The PDK used here is ASAP7 with modified .lib files: the timing, capacitance and power values were changed, while the .lef, .gds and wire RC files are unchanged. All results below are for the modified .lib, and differ from what the original PDK gives.

`src/rtl/seg_shift_ctrl.sv`:
```
// ----------------------------------------------------------------------------
// seg_shift_ctrl
//   Sequencer for the board's serial 7-segment shift chain. A segment image
//   is captured on an accepted start, shifted out MSB-first on a divided
//   serial clock (seg_clk), and the display is then re-enabled (seg_pen) and
//   done is pulsed for one cycle.
//
// Parameters
//   DATA_W       width of the segment image / bits shifted per transfer
//   DIV          clk cycles per seg_clk phase (low and high each), 1..255
//   REFRESH_CYC  idle cycles between automatic retransmissions, >= 2
//                (only with SEG_AUTO_REFRESH_EN)
//
// Ports
//   clk       in   system clock, rising edge
//   rst       in   synchronous reset, active-high
//   start     in   transfer request, sampled only while busy=0
//   data      in   segment image, captured on the accepted start edge
//   busy      out  high while a transfer is in progress (incl. latch cycle)
//   done      out  one-cycle pulse at the end of a transfer
//   seg_clk   out  serial clock; chain samples on its rising edge
//   seg_sout  out  serial data, stable across each seg_clk rising edge
//   seg_pen   out  display enable; 0 while shifting, 1 after completion
//   seg_clrn  out  active-low chain clear; low during rst and one cycle after
//
// Optional feature (macro SEG_AUTO_REFRESH_EN)
//   When defined, an idle counter retransmits the last captured image every
//   REFRESH_CYC idle cycles. An external start in the same cycle wins.
// ----------------------------------------------------------------------------
module seg_shift_ctrl #(
  parameter int DATA_W      = 64,
  parameter int DIV         = 2,
  parameter int REFRESH_CYC = 50000
) (
  input  logic              clk,
  input  logic              rst,
  input  logic              start,
  input  logic [DATA_W-1:0] data,
  output logic              busy,
  output logic              done,
  output logic              seg_clk,
  output logic              seg_sout,
  output logic              seg_pen,
  output logic              seg_clrn
);

  localparam int CNT_W = (DATA_W > 1) ? $clog2(DATA_W) : 1;

  typedef enum logic [1:0] {
    IDLE,
    SHIFT_LO,
    SHIFT_HI,
    LATCH
  } state_t;

  state_t             state;
  logic [DATA_W-1:0]  shift_reg;
  logic [DATA_W-1:0]  shift_nxt;
  logic [CNT_W-1:0]   bit_cnt;
  logic [7:0]         phase_cnt;
  logic               clrn_q;     // first stage of the post-reset clear stretch
  logic               load_go;
  logic [DATA_W-1:0]  load_val;
  logic               phase_end;

`ifdef SEG_AUTO_REFRESH_EN
  localparam int IDLE_W = (REFRESH_CYC > 1) ? $clog2(REFRESH_CYC) : 1;
  logic [DATA_W-1:0]  shadow_reg;
  logic [IDLE_W-1:0]  idle_cnt;
`endif

  assign shift_nxt = shift_reg << 1;
  assign phase_end = (phase_cnt == 8'(DIV - 1));

  // Decide whether a transfer begins this cycle and which image it carries.
  // NOTE: every output of a combinational block gets a default first so no
  // path leaves it unassigned; otherwise a latch is inferred.
  always_comb begin
    load_go  = 1'b0;
    load_val = data;
    if (state == IDLE) begin
      if (start) begin
        load_go = 1'b1;
`ifdef SEG_AUTO_REFRESH_EN
      end else if (idle_cnt == IDLE_W'(REFRESH_CYC - 1)) begin
        load_go  = 1'b1;
        load_val = shadow_reg;
`endif
      end
    end
  end

  // NOTE: all state here is updated with non-blocking assignments so every
  // register samples pre-edge values, independent of statement order.
  always_ff @(posedge clk) begin
    if (rst) begin
      // NOTE: the shift/data registers are reset too, so a reset always
      // leaves seg_sout at a known 0 and no stale image survives.
      state     <= IDLE;
      shift_reg <= '0;
      bit_cnt   <= '0;
      phase_cnt <= '0;
      busy      <= 1'b0;
      done      <= 1'b0;
      seg_clk   <= 1'b0;
      seg_sout  <= 1'b0;
      seg_pen   <= 1'b0;
      clrn_q    <= 1'b0;
      seg_clrn  <= 1'b0;
`ifdef SEG_AUTO_REFRESH_EN
      shadow_reg <= '0;
      idle_cnt   <= '0;
`endif
    end else begin
      // Two-stage release keeps the chain cleared one cycle past reset.
      clrn_q   <= 1'b1;
      seg_clrn <= clrn_q;
      done     <= 1'b0;

      unique case (state)
        IDLE: begin
          busy <= 1'b0;
          if (load_go) begin
            shift_reg <= load_val;
            bit_cnt   <= CNT_W'(DATA_W - 1);
            phase_cnt <= '0;
            seg_pen   <= 1'b0;
            busy      <= 1'b1;
            seg_clk   <= 1'b0;
            seg_sout  <= load_val[DATA_W-1];
            state     <= SHIFT_LO;
`ifdef SEG_AUTO_REFRESH_EN
            shadow_reg <= load_val;
            idle_cnt   <= '0;
          end else begin
            idle_cnt <= idle_cnt + 1'b1;
`endif
          end
        end

        SHIFT_LO: begin
          if (phase_end) begin
            phase_cnt <= '0;
            seg_clk   <= 1'b1;
            state     <= SHIFT_HI;
          end else begin
            phase_cnt <= phase_cnt + 8'd1;
          end
        end

        SHIFT_HI: begin
          if (phase_end) begin
            phase_cnt <= '0;
            seg_clk   <= 1'b0;
            if (bit_cnt == '0) begin
              done  <= 1'b1;
              state <= LATCH;
            end else begin
              // Next bit is presented together with the falling seg_clk so it
              // has a full low phase of setup before the next rising edge.
              shift_reg <= shift_nxt;
              seg_sout  <= shift_nxt[DATA_W-1];
              bit_cnt   <= bit_cnt - 1'b1;
              state     <= SHIFT_LO;
            end
          end else begin
            phase_cnt <= phase_cnt + 8'd1;
          end
        end

        LATCH: begin
          busy    <= 1'b0;
          seg_pen <= 1'b1;
          state   <= IDLE;
        end

        default: state <= IDLE;
      endcase
    end
  end

endmodule

```
`config.mk`:
```
export PLATFORM = asap7
export DESIGN_NAME = seg_shift_ctrl
export DESIGN_NICKNAME = d
export VERILOG_FILES = /design/src/rtl/seg_shift_ctrl.sv
export SDC_FILE = /design/constraint.sdc
export NUM_CORES = 1
export LEC_CHECK = 0
export ABC_CLOCK_PERIOD_IN_PS = 460
export BUFFER_PORTS_ARGS = -buffer_cell BUFx2_ASAP7_75t_R
export CORE_MARGIN = 0.75
export CORE_UTILIZATION = 53
export CORNER = WC
export DETAILED_ROUTE_END_ITERATION = 8
export HOLD_SLACK_MARGIN = 10.0
export MAX_ROUTING_LAYER = M5
export PLACE_DENSITY = 0.78
export SYNTH_ARGS = -nofsm -noshare
export SYNTH_HDL_FRONTEND = slang
export SYNTH_SLANG_ARGS = --single-unit
export TNS_END_PERCENT = 50
export WC_NLDM_LIB_FILES = /design/modified/asap7sc7p5t_AO_RVT_SS_nldm_211120.lib /design/modified/asap7sc7p5t_INVBUF_RVT_SS_nldm_220122.lib /design/modified/asap7sc7p5t_OA_RVT_SS_nldm_211120.lib /design/modified/asap7sc7p5t_SIMPLE_RVT_SS_nldm_211120.lib /design/modified/asap7sc7p5t_SEQ_RVT_SS_nldm_220123.lib
```
`constraint.sdc`:
```
# times in ps, capacitances in fF
create_clock -name clk -period 460 [get_ports clk]
set_input_delay 46 -clock clk [delete_from_list [all_inputs] [get_ports clk]]
set_output_delay 46 -clock clk [all_outputs]
set_load 1 [all_outputs]
```
`asap7_excerpts/config.mk`:
```
# From asap7/config.mk (excerpt)
# A value set with ?= is a default, which the design's own settings replace.
export DONT_USE_CELLS          = *x1p*_ASAP7* *xp*_ASAP7*
export DONT_USE_CELLS          += SDF* ICG*
export MIN_ROUTING_LAYER       ?= M2
export MIN_CLK_ROUTING_LAYER   ?= M4
export MAX_ROUTING_LAYER       ?= M7
```
`asap7_excerpts/tech.lef`:
```
# From asap7/lef/asap7_tech_1x_201209.lef (excerpt)
LAYER M1
  TYPE ROUTING ;
  DIRECTION VERTICAL ;
  PITCH 0.036 ;
  WIDTH 0.018 ;
END M1
LAYER M2
  TYPE ROUTING ;
  DIRECTION HORIZONTAL ;
  WIDTH 0.018 ;
  PITCH 0.045 0.036 ;
END M2
LAYER M3
  TYPE ROUTING ;
  DIRECTION VERTICAL ;
  PITCH 0.036 ;
  WIDTH 0.018 ;
END M3
LAYER M4
  TYPE ROUTING ;
  DIRECTION HORIZONTAL ;
  PITCH 0.048 ;
  WIDTH 0.024 ;
END M4
LAYER M5
  TYPE ROUTING ;
  DIRECTION VERTICAL ;
  PITCH 0.048 ;
  WIDTH 0.024 ;
END M5
LAYER M6
  TYPE ROUTING ;
  DIRECTION HORIZONTAL ;
  PITCH 0.064 ;
  WIDTH 0.032 ;
END M6
LAYER M7
  TYPE ROUTING ;
  DIRECTION VERTICAL ;
  PITCH 0.064 ;
  WIDTH 0.032 ;
  TYPE ROUTING ;
  DIRECTION VERTICAL ;
END M7
# From asap7/lef/asap7sc7p5t_28_R_1x_220121a.lef (excerpt)
SITE asap7sc7p5t
  CLASS CORE ;
  SIZE 0.054 BY 0.270 ;
END asap7sc7p5t
```
`asap7_excerpts/setRC.tcl`:
```
# From asap7/setRC.tcl (excerpt)
# kohm/um and fF/um, for estimates until the routed wires are extracted.
set_layer_rc -layer M2 -resistance 4.62311E-02 -capacitance 1.84542E-01
set_layer_rc -layer M3 -resistance 3.63251E-02 -capacitance 1.53955E-01
set_layer_rc -layer M4 -resistance 2.03083E-02 -capacitance 1.89434E-01
set_layer_rc -layer M5 -resistance 1.93005E-02 -capacitance 1.71593E-01
set_layer_rc -layer M6 -resistance 1.18619E-02 -capacitance 1.76146E-01
set_layer_rc -layer M7 -resistance 1.25311E-02 -capacitance 1.47030E-01
set_wire_rc -signal -resistance 3.23151E-02 -capacitance 1.73323E-01
set_wire_rc -clock -resistance 5.13971E-02 -capacitance 1.44549E-01
```
`asap7_excerpts/modified/cells.lib`:
```
/* modified .lib: these are not the original PDK's values */
/* An excerpt, not the whole library; the values are the modified ones that the flow read. It holds,
   for a selection of cell families, the type with the most instances after synthesis of run 1. Some
   cells of the worst setup path after layout of run 1 are included. Some of that path's arcs have
   their delay table, with only the index points near the path's slews and loads. Further tables are
   examples, with their first few index points only. All files have the units and conditions of the
   first. Everything else is left out. */
/* /design/modified/asap7sc7p5t_AO_RVT_SS_nldm_211120.lib (modified) */
library (asap7sc7p5t_AO_RVT_SS_nldm_211120) {
  delay_model : table_lookup;
  capacitive_load_unit (1,ff);
  leakage_power_unit : "1pW";
  time_unit : "1ps";
  voltage_unit : "1V";
  nom_voltage : 0.63;
  lu_table_template (delay_template_7x7_x1) {
    variable_1 : input_net_transition;
    variable_2 : total_output_net_capacitance;
  }
  power_lut_template (power_template_7x7_x1) {
    variable_1 : input_transition_time;
    variable_2 : total_output_net_capacitance;
  }
  cell (AO21x2_ASAP7_75t_R) {
    area : 0.10206;
    pin (Y) {
      direction : output;
      function : "(A1 * A2) + (B)";
      timing () {
        related_pin : "A1";
        timing_sense : positive_unate;
        timing_type : combinational;
        cell_rise (delay_template_7x7_x1) {
          index_1 ("20, 40");
          index_2 ("1.44, 2.88");
          values ( \
            "32.8043, 38.4731", \
            "37.5969, 43.264" \
          );
        }
      }
    }
    pin (A1) {
      direction : input;
      capacitance : 0.489205;
    }
    pin (A2) {
      direction : input;
      capacitance : 0.503202;
    }
    pin (B) {
      direction : input;
      capacitance : 0.503774;
    }
  }
  cell (AOI211x1_ASAP7_75t_R) {
    area : 0.17496;
    leakage_power () {
      value : 1679.98;
    }
    pin (Y) {
      direction : output;
      function : "(!A1 * !B * !C) + (!A2 * !B * !C)";
      internal_power () {
        related_pin : "C";
        when : "(!A1 * !A2 * !B)";
        rise_power (power_template_7x7_x1) {
          index_1 ("5, 10, 20");
          index_2 ("0.72, 1.44, 2.88");
          values ( \
            "0.227558, 0.229996, 0.231779", \
            "0.22282, 0.22554, 0.228765", \
            "0.217772, 0.219895, 0.223994" \
          );
        }
      }
    }
    pin (A1) {
      direction : input;
      capacitance : 0.722694;
    }
    pin (A2) {
      direction : input;
      capacitance : 0.800719;
    }
    pin (B) {
      direction : input;
      capacitance : 0.77911;
    }
    pin (C) {
      direction : input;
      capacitance : 0.859189;
    }
  }
}
/* /design/modified/asap7sc7p5t_INVBUF_RVT_SS_nldm_220122.lib (modified) */
library (asap7sc7p5t_INVBUF_RVT_SS_nldm_211120) {
  lu_table_template (delay_template_7x7_x1) {
    variable_1 : input_net_transition;
    variable_2 : total_output_net_capacitance;
  }
  cell (BUFx12f_ASAP7_75t_R) {
    area : 0.26244;
    pin (Y) {
      direction : output;
      function : "A";
      timing () {
        related_pin : "A";
        timing_sense : positive_unate;
        timing_type : combinational;
        cell_rise (delay_template_7x7_x1) {
          index_1 ("40, 80, 160");
          index_2 ("5.76, 11.52");
          values ( \
            "45.1415, 50.552", \
            "57.6948, 63.2665", \
            "75.2862, 81.3257" \
          );
        }
      }
    }
    pin (A) {
      direction : input;
      capacitance : 1.67536;
    }
  }
  cell (BUFx2_ASAP7_75t_R) {
    area : 0.0729;
    leakage_power () {
      value : 3866.09;
    }
    pin (Y) {
      direction : output;
      function : "A";
    }
    pin (A) {
      direction : input;
      capacitance : 0.390005;
    }
  }
  cell (INVx1_ASAP7_75t_R) {
    area : 0.04374;
    leakage_power () {
      value : 1159.74;
    }
    pin (Y) {
      direction : output;
      function : "!A";
      timing () {
        related_pin : "A";
        timing_sense : negative_unate;
        timing_type : combinational;
        cell_rise (delay_template_7x7_x1) {
          index_1 ("5, 10, 20");
          index_2 ("0.72, 1.44, 2.88");
          values ( \
            "9.83667, 14.4771, 23.6399", \
            "11.5884, 16.2608, 25.4342", \
            "15.0579, 19.8285, 29.0224" \
          );
        }
      }
    }
    pin (A) {
      direction : input;
      capacitance : 0.596129;
    }
  }
}
/* /design/modified/asap7sc7p5t_OA_RVT_SS_nldm_211120.lib (modified) */
library (asap7sc7p5t_OA_RVT_SS_nldm_211120) {
  lu_table_template (delay_template_7x7_x1) {
    variable_1 : input_net_transition;
    variable_2 : total_output_net_capacitance;
  }
  power_lut_template (power_template_7x7_x1) {
    variable_1 : input_transition_time;
    variable_2 : total_output_net_capacitance;
  }
  cell (OA21x2_ASAP7_75t_R) {
    area : 0.10206;
    leakage_power () {
      value : 2720.29;
    }
    pin (Y) {
      direction : output;
      function : "(A1 * B) + (A2 * B)";
      timing () {
        related_pin : "A1";
        timing_sense : positive_unate;
        timing_type : combinational;
        cell_rise (delay_template_7x7_x1) {
          index_1 ("5, 10");
          index_2 ("1.44, 2.88, 5.76");
          values ( \
            "37.4447, 44.6394, 57.197", \
            "39.3432, 46.5479, 59.1096" \
          );
        }
      }
      internal_power () {
        related_pin : "B";
        when : "(!A1 * A2)";
        rise_power (power_template_7x7_x1) {
          index_1 ("5, 10");
          index_2 ("1.44, 2.88, 5.76");
          values ( \
            "0.139031, 0.145138, 0.150828", \
            "0.137085, 0.142978, 0.148766" \
          );
        }
      }
    }
    pin (A1) {
      direction : input;
      capacitance : 0.461705;
    }
    pin (A2) {
      direction : input;
      capacitance : 0.488632;
    }
    pin (B) {
      direction : input;
      capacitance : 0.478447;
    }
  }
}
/* /design/modified/asap7sc7p5t_SIMPLE_RVT_SS_nldm_211120.lib (modified) */
library (asap7sc7p5t_SIMPLE_RVT_SS_nldm_211120) {
  lu_table_template (delay_template_7x7_x1) {
    variable_1 : input_net_transition;
    variable_2 : total_output_net_capacitance;
  }
  cell (AND3x1_ASAP7_75t_R) {
    area : 0.08748;
    leakage_power () {
      value : 2774.35;
    }
    pin (Y) {
      direction : output;
      function : "(A * B * C)";
    }
    pin (A) {
      direction : input;
      capacitance : 0.406014;
    }
    pin (B) {
      direction : input;
      capacitance : 0.378238;
    }
    pin (C) {
      direction : input;
      capacitance : 0.377654;
    }
  }
  cell (AND4x1_ASAP7_75t_R) {
    area : 0.10206;
    pin (Y) {
      direction : output;
      function : "(A * B * C * D)";
      timing () {
        related_pin : "B";
        timing_sense : positive_unate;
        timing_type : combinational;
        cell_rise (delay_template_7x7_x1) {
          index_1 ("40, 80, 160");
          index_2 ("0.72, 1.44, 2.88");
          values ( \
            "77.4863, 87.601, 104.797", \
            "90.3769, 100.879, 118.508", \
            "110.207, 120.909, 138.841" \
          );
        }
      }
    }
    pin (A) {
      direction : input;
      capacitance : 0.409265;
    }
    pin (B) {
      direction : input;
      capacitance : 0.378096;
    }
    pin (C) {
      direction : input;
      capacitance : 0.375409;
    }
    pin (D) {
      direction : input;
      capacitance : 0.389596;
    }
  }
  cell (NAND2x1_ASAP7_75t_R) {
    area : 0.08748;
    leakage_power () {
      value : 1489.05;
    }
    pin (Y) {
      direction : output;
      function : "(!A) + (!B)";
      timing () {
        related_pin : "A";
        timing_sense : negative_unate;
        timing_type : combinational;
        cell_fall (delay_template_7x7_x1) {
          index_1 ("40, 80");
          index_2 ("2.88, 5.76, 11.52");
          values ( \
            "28.818, 41.322, 65.761", \
            "36.5507, 51.0291, 75.9229" \
          );
        }
      }
    }
    pin (A) {
      direction : input;
      capacitance : 0.702923;
    }
    pin (B) {
      direction : input;
      capacitance : 0.702577;
    }
  }
  cell (NOR2x1_ASAP7_75t_R) {
    area : 0.08748;
    leakage_power () {
      value : 2339.88;
    }
    pin (Y) {
      direction : output;
      function : "(!A * !B)";
      timing () {
        related_pin : "A";
        timing_sense : negative_unate;
        timing_type : combinational;
        cell_rise (delay_template_7x7_x1) {
          index_1 ("5, 10");
          index_2 ("0.72, 1.44");
          values ( \
            "15.7575, 21.0121", \
            "17.6018, 22.8954" \
          );
        }
      }
    }
    pin (A) {
      direction : input;
      capacitance : 0.73336;
    }
    pin (B) {
      direction : input;
      capacitance : 0.74541;
    }
  }
  cell (OR3x1_ASAP7_75t_R) {
    area : 0.08748;
    leakage_power () {
      value : 1850.68;
    }
    pin (Y) {
      direction : output;
      function : "(A) + (B) + (C)";
    }
    pin (A) {
      direction : input;
      capacitance : 0.411884;
    }
    pin (B) {
      direction : input;
      capacitance : 0.383177;
    }
    pin (C) {
      direction : input;
      capacitance : 0.383568;
    }
  }
  cell (OR3x2_ASAP7_75t_R) {
    area : 0.10206;
    pin (Y) {
      direction : output;
      function : "(A) + (B) + (C)";
      timing () {
        related_pin : "A";
        timing_sense : positive_unate;
        timing_type : combinational;
        cell_fall (delay_template_7x7_x1) {
          index_1 ("10, 20, 40");
          index_2 ("5.76, 11.52");
          values ( \
            "84.2726, 104.849", \
            "86.8968, 107.465", \
            "93.2334, 113.822" \
          );
        }
      }
    }
    pin (A) {
      direction : input;
      capacitance : 0.412305;
    }
    pin (B) {
      direction : input;
      capacitance : 0.38157;
    }
    pin (C) {
      direction : input;
      capacitance : 0.403722;
    }
  }
  cell (XOR2x2_ASAP7_75t_R) {
    area : 0.16038;
    leakage_power () {
      value : 3521.94;
    }
    pin (Y) {
      direction : output;
      function : "(A * !B) + (!A * B)";
      timing () {
        related_pin : "A";
        timing_sense : positive_unate;
        timing_type : combinational;
        when : "!B";
        cell_rise (delay_template_7x7_x1) {
          index_1 ("5, 10");
          index_2 ("1.44, 2.88, 5.76");
          values ( \
            "48.9189, 57.9607, 73.5399", \
            "51.0759, 60.0985, 75.6666" \
          );
        }
      }
    }
    pin (A) {
      direction : input;
      capacitance : 0.872673;
    }
    pin (B) {
      direction : input;
      capacitance : 0.928191;
    }
  }
}
/* /design/modified/asap7sc7p5t_SEQ_RVT_SS_nldm_220123.lib (modified) */
library (asap7sc7p5t_SEQ_RVT_SS_nldm_220123) {
  lu_table_template (delay_template_7x7) {
    variable_1 : input_net_transition;
    variable_2 : total_output_net_capacitance;
  }
  power_lut_template (passive_power_template_7x1) {
    variable_1 : input_transition_time;
  }
  cell (DFFHQNx1_ASAP7_75t_R) {
    area : 0.2916;
    leakage_power () {
      value : 6013.14;
    }
    pin (QN) {
      direction : output;
      function : "IQN";
      timing () {
        related_pin : "CLK";
        timing_sense : non_unate;
        timing_type : rising_edge;
        cell_rise (delay_template_7x7) {
          index_1 ("20, 40, 80");
          index_2 ("1.44, 2.88, 5.76");
          values ( \
            "74.6307, 86.0178, 105.233", \
            "80.8171, 92.2039, 111.416", \
            "90.2445, 101.634, 120.848" \
          );
        }
      }
    }
    pin (CLK) {
      direction : input;
      capacitance : 0.442172;
      internal_power () {
        when : "(!D * !QN)";
        fall_power (passive_power_template_7x1) {
          index_1 ("5, 10");
          values ( \
            "0.839422, 0.83551" \
          );
        }
      }
    }
    pin (D) {
      direction : input;
      capacitance : 0.519479;
    }
    ff (IQN,IQNN) {
      clocked_on : "CLK";
      next_state : "!D";
    }
  }
}
```
The following results are with the modified .lib, not the original.
Word level (Yosys, flattened, before mapping) --
Cells that the tools add are included.
Word-level totals: bits in registers 86, word-level logic and storage cells 67, input bits 67
Cells by class: equal/unequal tests 8, add/subtract/negate cells 2, bitwise gates (word level) 2, muxes and demuxes 31, reduce and logical (&&, ||, !) cells 13
Operators with widths (count):
- $mux 63 | 3
- $pmux 63 s2 | 1
- $mux 6 | 3
- $mux 8 | 2
- $pmux 8 s2 | 1
- $pmux 6 s2 | 1
- $mux 1 | 11
- $add 8x1->8 const B | 1
- $eq 8x1->1 const B | 1
- $mux 2 | 4
- $ne 2x2->1 const B | 4
- $pmux 2 s4 | 1
- $reduce_and 4->1 | 2
- $logic_not 6->1 | 1
- $pmux 1 s2 | 3
- $reduce_bool 2->1 | 3
- $sub 6x1->6 const B | 1
- $eq 2x2->1 const B | 2
- $reduce_and 2->1 | 2
- $pmux 1 s3 | 1
- $reduce_and 3->1 | 1
- $reduce_bool 3->1 | 1
- $reduce_or 3->1 | 1
- $eq 2x1->1 const B | 1
- 3 further kinds | 4

Depth between registers and ports, before layout --
Gate-level depths: netlist of run 1.
depth in word-level cells 4, depth in mapped cells 8, gate-level depth less buffers 5

Worst setup path after synthesis of run 1 --
OpenSTA, ideal clock, no wires.
path type register -> register, from reg phase_cnt[4], to reg shift_reg[15], path slack -59.1 ps, clock period less this slack 519.1 ps, cell stages (with the launch flop) 7, required time 434.1 ps, setup time 25.9 ps, arrival time 493.2 ps, cells stage by stage DFFHQNx1 AND4x1 AND5x2 AO21x2 BUFx12f AND5x1 AO21x2
Between the ends: word-level cells in the longest chain between the ends 3
Ends and longest elaborated chain:
- from (decl) | line 60 | logic [7:0] phase_cnt;
- from (signal assigned) | line 147 | phase_cnt <= phase_cnt + 8'd1;
- from (signal assigned) | line 167 | phase_cnt <= phase_cnt + 8'd1;
- $eq 8x1->1 | line 73 | assign phase_end = (phase_cnt == 8'(DIV - 1));
- $ne 2x2->1 (no line)
- $reduce_and 4->1 (no line)
- to (signal assigned) | line 124 | shift_reg <= load_val;
- to (signal assigned) | line 161 | shift_reg <= shift_nxt;
- to (decl) | line 57 | logic [DATA_W-1:0] shift_reg;
No other way between the ends. A chain may end at the register's enable or synchronous reset.

Final worst setup path of run 1 --
from reg bit_cnt[3], to reg shift_reg[15]
Between the ends: word-level cells in the longest chain between the ends 3
Ends and longest elaborated chain:
- from (decl) | line 59 | logic [CNT_W-1:0] bit_cnt;
- from (signal assigned) | line 125 | bit_cnt <= CNT_W'(DATA_W - 1);
- from (signal assigned) | line 163 | bit_cnt <= bit_cnt - 1'b1;
- $logic_not 6->1 | line 155 | if (bit_cnt == '0) begin
- $ne 2x2->1 (no line)
- $reduce_and 4->1 (no line)
No other way between the ends.

The excerpt's cells in the synthesized netlist of run 1 --
Instances and area:
- DFFHQNx1 | count 86, total area 25.078 µm²
- INVx1 | count 80, total area 3.499 µm²
- OA21x2 | count 67, total area 6.838 µm²
- AND3x1 | count 67, total area 5.861 µm²
- OR3x1 | count 67, total area 5.861 µm²
- AOI211x1 | count 63, total area 11.022 µm²
- BUFx2 | count 43, total area 3.135 µm²
- NAND2x1 | count 10, total area 0.875 µm²
- NOR2x1 | count 10, total area 0.875 µm²
- BUFx12f | count 7, total area 1.837 µm²
- XOR2x2 | count 3, total area 0.481 µm²
- AND4x1 | count 3, total area 0.306 µm²
- AO21x2 | count 2, total area 0.204 µm²
- other types (16) | count 59, total area 6.240 µm²
- all cells | count 567, total area 72.113 µm²

Slew, load and delay along the final worst setup path of run 1 --
Loads are pin plus wire capacitance. Wire resistance can move a delay away from a plain table lookup.
Start of the path: path type register -> register, clock arrival at the launching flip-flop 128.5 ps
Arc by arc:
- DFFHQNx1 | timing arc CLK->QN, edge in and out rise->rise, wire delay to the input 0.0 ps, input slew 48.7 ps, fanout 3, load capacitance 2.64 fF, arc delay 92.2 ps, arrival at the output 220.8 ps
- AND4x1 | timing arc B->Y, edge in and out rise->rise, wire delay to the input 0.2 ps, input slew 51.0 ps, fanout 2, load capacitance 1.52 fF, arc delay 92.1 ps, arrival at the output 313.1 ps
- NAND2x1 | timing arc A->Y, edge in and out rise->fall, wire delay to the input 0.1 ps, input slew 54.0 ps, fanout 5, load capacitance 3.10 fF, arc delay 32.4 ps, arrival at the output 345.6 ps
- OR3x2 | timing arc A->Y, edge in and out fall->fall, wire delay to the input 0.3 ps, input slew 37.8 ps, fanout 5, load capacitance 6.43 fF, arc delay 94.6 ps, arrival at the output 440.5 ps
- NAND2x2 | timing arc B->Y, edge in and out fall->rise, wire delay to the input 0.6 ps, input slew 61.1 ps, fanout 5, load capacitance 8.89 fF, arc delay 54.9 ps, arrival at the output 496.0 ps
- BUFx12f | timing arc A->Y, edge in and out rise->rise, wire delay to the input 0.8 ps, input slew 77.7 ps, fanout 8, load capacitance 7.69 fF, arc delay 58.3 ps, arrival at the output 555.1 ps
- AO21x2 | timing arc A1->Y, edge in and out rise->rise, wire delay to the input 0.6 ps, input slew 26.5 ps, fanout 1, load capacitance 1.08 fF, arc delay 32.9 ps, arrival at the output 588.6 ps
End of the path: arrival time 588.8 ps, required time 568.9 ps, path slack -19.8 ps

The following results are with the modified .lib, not the original.
==> results of run 1 <==
-- power by group through the flow --
stage	clock network [W]	registers, W	logic (W)
2_1_floorplan	0	0.000386	0.0000877
3_3_place_gp	0	0.000387	0.000102
3_5_place_dp	0	0.000387	0.000103
4_1_cts	0.000125	0.000374	0.000112
5_1_grt	0.000132	0.000375	0.000119
6_report	0.000125	0.000374	0.000114
-- critical path, delay by kind of cell (launching register included) --
| kind | cells | cell delay [ps] |
|---|---|---|
| buffers and inverters | 1 | 58 |
| and+or+nand+nor | 4 | 274 |
| DFF | 1 | 92 |
| AOI/OAI and AO/OA | 1 | 33 |
-- cells in the final DEF, fill, tap and decap left out, types with 3 or more instances in the layout --
| cell type | instances |
|---|---|
| NAND2x1 | 9 |
| BUFx4 | 9 |
| BUFx10 | 3 |
| NAND2x2 | 3 |
| AND2x2 | 4 |
| AOI21x1 | 3 |
| INVx1 | 78 |
| BUFx4f | 3 |
| OA21x2 | 67 |
| BUFx3 | 3 |
| AND4x1 | 3 |
| BUFx2 | 81 |
| DFFHQNx1 | 84 |
| BUFx12f | 6 |
| OA211x2 | 5 |
| AOI211x1 | 63 |
| AND3x1 | 66 |
| NOR2x1 | 10 |
| AO21x1 | 13 |
| BUFx6f | 34 |
| OAI21x1 | 4 |
| XOR2x2 | 3 |
| OR3x1 | 67 |
| OR2x2 | 4 |
| OR5x1 | 3 |
| INVx2 | 4 |
-- cell usage after synthesis --
cell	n	area [um^2]
OR4x1	2	0.204
OA21x2	67	6.84
AND5x1	2	0.233
OR2x2	4	0.350
AND2x2	5	0.437
XOR2x2	3	0.481
OR3x1	67	5.86
DFFHQNx1	86	25.1
AOI221x1	2	0.408
OA211x2	5	0.583
NAND2x1	10	0.875
AND4x1	3	0.306
AOI21x1	3	0.350
AND5x2	1	0.292
BUFx12f	7	1.84
AO21x1	12	1.05
AOI211x1	63	11.0
BUFx3	12	1.05
NAND2x2	1	0.146
INVx2	1	0.0583
AND3x1	67	5.86
AO21x2	2	0.204
AO221x1	1	0.146
BUFx2	43	3.13
NOR2x1	10	0.875
OAI21x1	4	0.467
AO32x1	1	0.117
INVx1	80	3.50
OR5x1	3	0.350
-- cell families (layout without fill, tap and decap cells) --
logic type                after synthesis  after routing  share of synthesized area
AOI/OAI and AO/OA                     160            161                      0.294
buffers and inverters                 143            223                      0.133
and+or+nand+nor                       175            178                      0.219
xor gates and xnor gates                3              3                    0.00667
DFF                                    86             86                      0.348
-- path summary, 6_finish.rpt --
kind | endpoint | slack, ps | depth (start not counted)
setup reg to reg | shift_reg[15]$_SDFFE_PP0P_ | -20 | 6
hold / removal | seg_pen$_SDFFE_PP0P_ | 33 | 5
hold reg to reg | seg_clrn$_SDFF_PP0_ | 69 | 1
setup / recovery | shift_reg[15]$_SDFFE_PP0P_ | -20 | 6
-- metal layers --
metal / GRT usage / vias up / routed length (um)
M7: - / - / 0
M6: - / 0 / 0
M5: 0.0359 / 0 / 47
M4: 0.0242 / 51 / 140
M3: 0.195 / 360 / 700
M2: 0.241 / 2856 / 564
M1: - / 2124 / -
-- metrics by stage --
step                instance area (um^2)  TNS (ps)
floorplan                           72.4     -1042
global placement                    79.0      -441
detailed placement                  79.0      -844
CTS                                 83.1      -783
global route                        84.2     -1428
finish                              84.2      -505
-- what timing repair did --
action	4_1_cts	5_1_grt
pin swaps	16	30
setup endpoints to repair	68	69
hold buffers	8	0
gates cloned	8	6
setup buffers	1	1
resized for setup	20	15
hold endpoints to repair	10	0
-- final cells by class --
cell class / instances / area, um^2 / area share
Clock inverter: 1 / 0.0583 / 0.000693
Clock buffer: 15 / 1.79 / 0.0213
Multi-Input combinational cell: 342 / 38.2 / 0.454
Inverter: 81 / 3.59 / 0.0426
Tap cell: 84 / 2.45 / 0.0291
Timing Repair Buffer: 126 / 13.0 / 0.155
Sequential cell: 86 / 25.1 / 0.298
==> qor.csv, run 1 <==
metric,value,unit
preCtsSetupSlack,-19.8,ps
io-pin-count,73,
arrival,589,ps
rsz0062_at_grt,yes,
path_class,reg2reg,
routed_via_density,7.33,
timing.rr.start,bit_cnt[3]$_SDFFE_PP0P_,
place_congestion,0.580,
clk_path_buf_depth,2,
ys_types,29,
worstSkewPairLatency,131,ps
cts_tree,built,
max_slew_margin,0.460,
place_inst,695,
combPwrFrac,0.186,
start_util,0.548,
fin_worst_skew,10.0,ps
slew_viol_final,0,
slowest_delay,95,ps
worstSetupEndpointType,flip-flop,
setup.worst_path.start,bit_cnt[3]$_SDFFE_PP0P_,
drt_first_pass_iters,4,
crit_chain,AND4x1 > NAND2x1 > OR3x2 > NAND2x2 > BUFx12f > AO21x2,
final_core_utilization,0.640,
routed_wl,1450,um
syn_area_per_cell,0.127,um^2
track_usage,0.132,
ys_seq_area_frac,0.348,
setup_slack,-19.8,ps
hold_viol,0,
final_nets,713,
ant_nets,0,
grt_pass1_wl,2350,um
path_clk_slew,51,ps
setup_viol,63,
syn_area,72.1,um^2
violations,setup timing,
htreeDepth,3,
clock-sinks,86,
power_frac_clock,0.203,
power_density,7280,nW/um^2
drc,0,
worst_slew_pin_slew,173,ps
syn_nets,634,
ir_worst_vdd,3.11,mV
dp_hpwl,874,um
die_h,13.2,um
hp-start,start,
status,"finished, violations left",
p_seq_frac,0.610,
leakage,1720,nW
slowest_stage,OR3x2,
synth_cells,567,
cts-root-buf,BUFx4,
drt_iter0_drc,134,
startpoint_type,flip-flop,
io_buffers,72,
finalNonFillerCells,735,
antenna_cells,0,
largest_register_ffs,63,
cts_made_buffers,9,
wl_per_cell,1.98,um
die_area,173,um^2
grt_max_degree,66,
nFillCells,673,
coreArea,132,um^2
ys_ff_latch,86,
num_vias,5391,
chipWidth,13.2,um
switching_power,0.000110,W
rows,42,
whs,32.8,ps
grt_overflow,0,
required,569,ps
swShare,0.179,
hold_path.class,in2reg,
grt_pass1_vias,5088,
ys_warn_count,1,
drive_above_1_share,0.370,
area_growth,16.8,%
finalCriticalPeriod,480,ps
totalPowerFinal,0.000613,W
power.internal,0.000502,W
fmax,2080,MHz
fin_crit_sh,1.04,
drv_cap,0,
worstPathMaxFanout,8,
No activity file was read; power rests on OpenSTA's default activity.
==> run 2, diff against run 1 <==
CORE_ASPECT_RATIO = 1.2   (was not set)
CORE_MARGIN = not set   (was 0.75)
The following results are with the modified .lib, not the original.
==> qor.csv, run 2 (synthesized netlist as in run 1, its figures left out) <==
metric,value,unit,change
final_core_utilization,0.617,,-0.0231
num_vias,5264,,-2.4%
max_slew_margin,0.399,,-0.0601
routed_wl,1400,um,-3.6%
setup_viol,68,,+7.9%
worstSkewPairLatency,129,ps,about the same
worstSetupEndpointType,flip-flop,,
grt_pass1_vias,5160,,+1.4%
final_common_cell,DFFHQNx1,,
die_h,14.8,um,+12%
path_clk_slew,51,ps,about the same
htreeDepth,3,,unchanged
final_nets,701,,-1.7%
grt_overflow,0,,unchanged
area_growth,14.8,%,
antenna_cells,0,,unchanged
power_density,7180,nW/um^2,-1.4%
drive_above_1_share,0.356,,-0.0144
drv_cap,0,,unchanged
slew_viol_final,0,,unchanged
reg2reg_depth,6,,unchanged
track_usage,0.120,,-0.0122
cts_tree,built,,
chipWidth,12.6,um,-3.9%
fmax,2030,MHz,-2.8%
io-pin-count,73,,unchanged
dp_hpwl,894,um,+2.4%
die_area,187,um^2,+7.9%
fin_worst_skew,9.50,ps,-0.540 ps
wl_per_cell,1.91,um,-3.3%
min_to,state[0]$_SDFFE_PP0P_,,
setup_slack,-33.5,ps,-13.6 ps
path_class,reg2reg,,
whs_path_depth,3,,-2
timing.rr.start,bit_cnt[2]$_SDFFE_PP0P_,,
coreArea,134,um^2,+2.0%
routed_via_density,7.19,,-2.0%
worst_slew_pin_slew,192,ps,+19.2 ps
drt_first_pass_iters,4,,unchanged
worstPathMaxFanout,46,,+38
startpoint_type,flip-flop,,
violations,setup timing,,
cts_made_buffers,9,,unchanged
ir_worst_vdd,3.24,mV,+4.3%
worst-r2r-setup-slack,-33,ps,-14 ps
finalCriticalPeriod,493,ps,+13.6 ps
start_util,0.537,,-0.0108
place_inst,705,,+1.4%
required,564,ps,-5 ps
arrival,597,ps,+9 ps
grt_max_degree,67,,+1.5%
leakage,1660,nW,-3.8%
rows,47,,+12%
clk_path_buf_depth,2,,unchanged
largest_register_ffs,63,,unchanged
final_cell_mix,"85 x DFFHQNx1, 78 x INVx1, 76 x BUFx2",,
grt_pass1_wl,2310,um,-1.7%
fin_crit_sh,1.07,,+0.0296
cts-root-buf,BUFx4,,
hold_viol,0,,unchanged
hold_path.class,in2reg,,
io_buffers,72,,unchanged
finalNonFillerCells,732,,-0.41%
place_congestion,0.551,,-5.0%
r2r-end,shift_reg[39]$_SDFFE_PP0P_,,
drt_iter0_drc,142,,+6.0%
rsz0062_at_grt,yes,,
hp-start,rst,,
drc,0,,unchanged
status,"finished, violations left",,
ant_nets,0,,unchanged
clock-sinks,86,,unchanged
[run 2: cell types whose count changed in the layout (fill, tap and decap cells not counted), sizes merged]
cell / before / now
BUF: 141 / 128
OR3: 69 / 67
NAND2: 12 / 11
INV: 82 / 85
[run 2: timing repair]
action                                 in CTS  in global routing
setup endpoints to repair                  67                 71
pin swaps                                   6                  6
setup buffers                               3                  2
gates cloned                                2                  0
endpoints found under the hold margin      24                  1
gates resized for setup                     8                  2
hold buffers                                4                  1
[run 2: area by class of cell]
type | count | area (um^2)
fillers | 714 | 51.5
inverters | 81 | 3.59
clock inverters | 4 | 0.262
clock buffers | 11 | 1.33
well taps | 94 | 2.74
multi-input cells | 339 | 37.8
flip-flops and latches | 86 | 25.1
repair buffers | 117 | 12.0
[run 2: per-stage QoR]
stage | worst slack (ps) | TNS [ps] | hold WS [ps] | cell area [um^2] | power, W
floorplan | -25.4 | -1042 | 66.4 | 72.4 | 0.000473
global placement | -30.2 | -1446 | 68.2 | 79.3 | 0.000489
detailed placement | -38.7 | -1848 | 68.6 | 79.3 | 0.000490
CTS | -26.0 | -1339 | 14.2 | 82.3 | 0.000593
global route | -48.7 | -2572 | 10.9 | 82.8 | 0.000608
finish | -33.5 | -1482 | 17.2 | 82.8 | 0.000595
[run 2: worst max-delay path, stage by stage, from the launching register on]
cell      delay, ps
DFFHQNx1         98
AND4x1           92
NAND2x1          27
OR3x2            94
BUFx12f          70
AND3x1           58
AOI211x1         25
[run 2: how the worst max path moves through the flow]
stage	start	to	slack (ps)	cells past startpoint
CTS	bit_cnt[2]$_SDFFE_PP0P_	shift_reg[39]$_SDFFE_PP0P_	-26	6
finish	bit_cnt[2]$_SDFFE_PP0P_	shift_reg[39]$_SDFFE_PP0P_	-33	6
global route	bit_cnt[2]$_SDFFE_PP0P_	shift_reg[40]$_SDFFE_PP0P_	-49	6
floorplan	phase_cnt[4]$_SDFFE_PP0P_	seg_sout$_SDFFE_PP0P_	-25	7
global placement	bit_cnt[2]$_SDFFE_PP0P_	shift_reg[40]$_SDFFE_PP0P_	-30	6
detailed placement	bit_cnt[2]$_SDFFE_PP0P_	shift_reg[59]$_SDFFE_PP0P_	-39	6
[run 2: routing by layer]
layer | vias up | routed length, um | share of wire | GRT usage
M4 | 55 | 106 | 0.076 | 0.0208
M6 | 0 | 0 | 0 | -
M2 | 2802 | 535 | 0.38 | 0.210
M5 | 0 | 49 | 0.035 | 0.0275
M3 | 313 | 708 | 0.51 | 0.190
M1 | 2094 | - | - | -
M7 | - | 0 | 0 | -
[run 2: where the power goes]
part,internal (W),switching [W],leakage (nW)
sequential,0.000364,0.00000972,458
clock,0.0000550,0.0000559,53.6
combinational,0.0000645,0.0000443,1150
total,0.000483,0.000110,1660
==> run 3, diff against run 2 <==
MAX_ROUTING_LAYER = not set   (was M5)
SLEW_MARGIN = 40   (was not set)
The following results are with the modified .lib, not the original.
==> qor.csv, run 3 (synthesized netlist as in run 1, its figures left out) <==
metric,value,unit,change
switching_power,0.000110,W,+0.22%
power_density,7280,nW/um^2,+1.4%
power_frac_clock,0.204,,+0.017
cts_tree,built,,
rsz0062_at_grt,yes,,
drt-m2-wl,513,um,-4.1%
crit_family,simple AND/OR/NAND/NOR gates,,
path_class,reg2reg,,
die_h,14.8,um,unchanged
max_slew_margin,0.516,,+0.117
die_area,187,um^2,unchanged
finalCriticalPeriod,476,ps,-17.0 ps
grt_pass1_wl,2260,um,-2.0%
power.internal,0.000497,W,+2.8%
hold_path.class,in2reg,,
io_buffers,72,,unchanged
setup_slack,-16.4,ps,+17.0 ps
ir_worst_vdd,3.21,mV,-1.0%
htreeDepth,3,,unchanged
fin_worst_skew,8.76,ps,-0.741 ps
wl_m4,105,um,-0.94%
drc,0,,unchanged
drive_above_1_share,0.359,,+0.00301
worstSkewPairLatency,131,ps,about the same
final_cell_mix,"85 x DFFHQNx1, 79 x INVx1, 78 x BUFx2",,
clock-sinks,86,,unchanged
track_usage,0.0907,,-0.0294
start_util,0.537,,unchanged
crit_chain,AND4x1 > AND5x2 > AO21x2 > NAND2x2 > BUFx6f > AOI211x1,,
nFillCells,723,,+1.3%
cts-root-buf,BUFx4,,
startpoint_type,flip-flop,,
place_congestion,0.530,,-3.9%
dr_wl_m3,700,um,-1.1%
multi_input_area,37.8,um^2,+0.15%
status,"finished, violations left",,
worstPathMaxFanout,17,,-63%
required,567,ps,+3 ps
violations,setup timing,,
combPwrFrac,0.182,,-0.003
worstSetupEndpointType,flip-flop,,
grt_max_degree,67,,unchanged
arrival,583,ps,-14 ps
register_area,25.1,um^2,unchanged
grt_overflow,0,,unchanged
worst_slew_pin_slew,155,ps,-37.4 ps
path_buf_inv,1,,unchanged
slowest_stage,AND5x2,,
leakage,1680,nW,+1.5%
hold_viol,0,,unchanged
preCtsSetupSlack,-36.8,ps,+1.94 ps
p_seq_frac,0.614,,-0.015
wl_per_cell,1.88,um,-1.9%
drv_cap,0,,unchanged
swShare,0.181,,-0.00378
cts_made_buffers,9,,unchanged
coreArea,134,um^2,unchanged
dp_hpwl,885,um,-1.0%
drt_iter0_drc,172,,+21%
num_vias,5246,,-0.34%
rows,47,,unchanged
area_growth,15.9,%,
slowest_delay,91,ps,-7 ps
slew_viol_final,0,,unchanged
ant_nets,0,,unchanged
final_common_cell,DFFHQNx1,,
io-pin-count,73,,unchanged
whs,35.0,ps,+17.8 ps
drt_first_pass_iters,3,,-1
routed_via_density,7.14,,-0.75%
fin_crit_sh,1.04,,-0.0370
clk_path_buf_depth,2,,unchanged
routed_wl,1380,um,-1.5%
setup_viol,66,,-2.9%
chipWidth,12.6,um,unchanged
antenna_cells,0,,unchanged
grt_pass1_vias,5240,,+1.6%
largest_register_ffs,63,,unchanged
fmax,2100,MHz,+3.6%
path_clk_slew,50,ps,-2 ps
final_nets,703,,+0.29%
[run 3: final cells by class]
cell class | count | area share
inverters | 81 | 0.0427
well taps | 94 | 0.0328
clock buffers | 13 | 0.0197
clock inverters | 3 | 0.00244
repair buffers | 119 | 0.149
multi-input cells | 339 | 0.453
flip-flops and latches | 86 | 0.300
[run 3: per-stage QoR]
step	cell area, um^2	util	power, W	TNS, ps	instances
after CTS	82.4	0.614	0.000607	-1048	729
final	83.6	0.622	0.000608	-655	735
after global placement	79.3	0.590	0.000489	-1447	705
after detailed placement	79.3	0.590	0.000490	-1716	705
after floorplan	72.4	-	0.000473	-1042	567
after global routing	83.6	0.622	0.000621	-1754	735
[run 3: power groups by stage]
stage / Sequential (W) / Combinational (W) / Clock (W)
floorplan: 0.000386 / 0.0000877 / 0
global placement: 0.000387 / 0.000102 / 0
detailed placement: 0.000387 / 0.000103 / 0
CTS: 0.000373 / 0.000109 / 0.000125
global route: 0.000375 / 0.000116 / 0.000131
finish: 0.000374 / 0.000111 / 0.000124
[run 3: path summary, 6_finish.rpt]
path	slack, ps	startpoint	to	cells after the start
worst min-delay path	35	data[0]	shift_reg[0]$_SDFFE_PP0P_	4
worst max register to register	-16	phase_cnt[6]$_SDFFE_PP0P_	shift_reg[24]$_SDFFE_PP0P_	6
worst max-delay path	-16	phase_cnt[6]$_SDFFE_PP0P_	shift_reg[24]$_SDFFE_PP0P_	6
worst min register to register	68	clrn_q$_DFF_P_	seg_clrn$_SDFF_PP0_	1
[run 3: per-layer routing]
metal / up-vias / global-route usage / share of wire
M7: - / 0 / 0
M6: 0 / 0 / 0
M5: 0 / 0.0349 / 0.043
M4: 57 / 0.0191 / 0.076
M3: 291 / 0.195 / 0.51
M2: 2799 / 0.191 / 0.37
M1: 2099 / - / -
[run 3: timing repair]
action	4_1_cts	5_1_grt
endpoints found under the setup margin	68	68
hold buffers	4	2
resized for setup	7	1
setup buffers	3	1
pin swaps	6	14
endpoints found under the hold margin	24	2
cloned	1	1
[run 3: worst reg2reg max path, stage by stage, from the launching register on]
cell and delay [ps]:
DFFHQNx1 83, AND4x1 78, AND5x2 91, AO21x2 65, NAND2x2 38, BUFx6f 69, AOI211x1 31
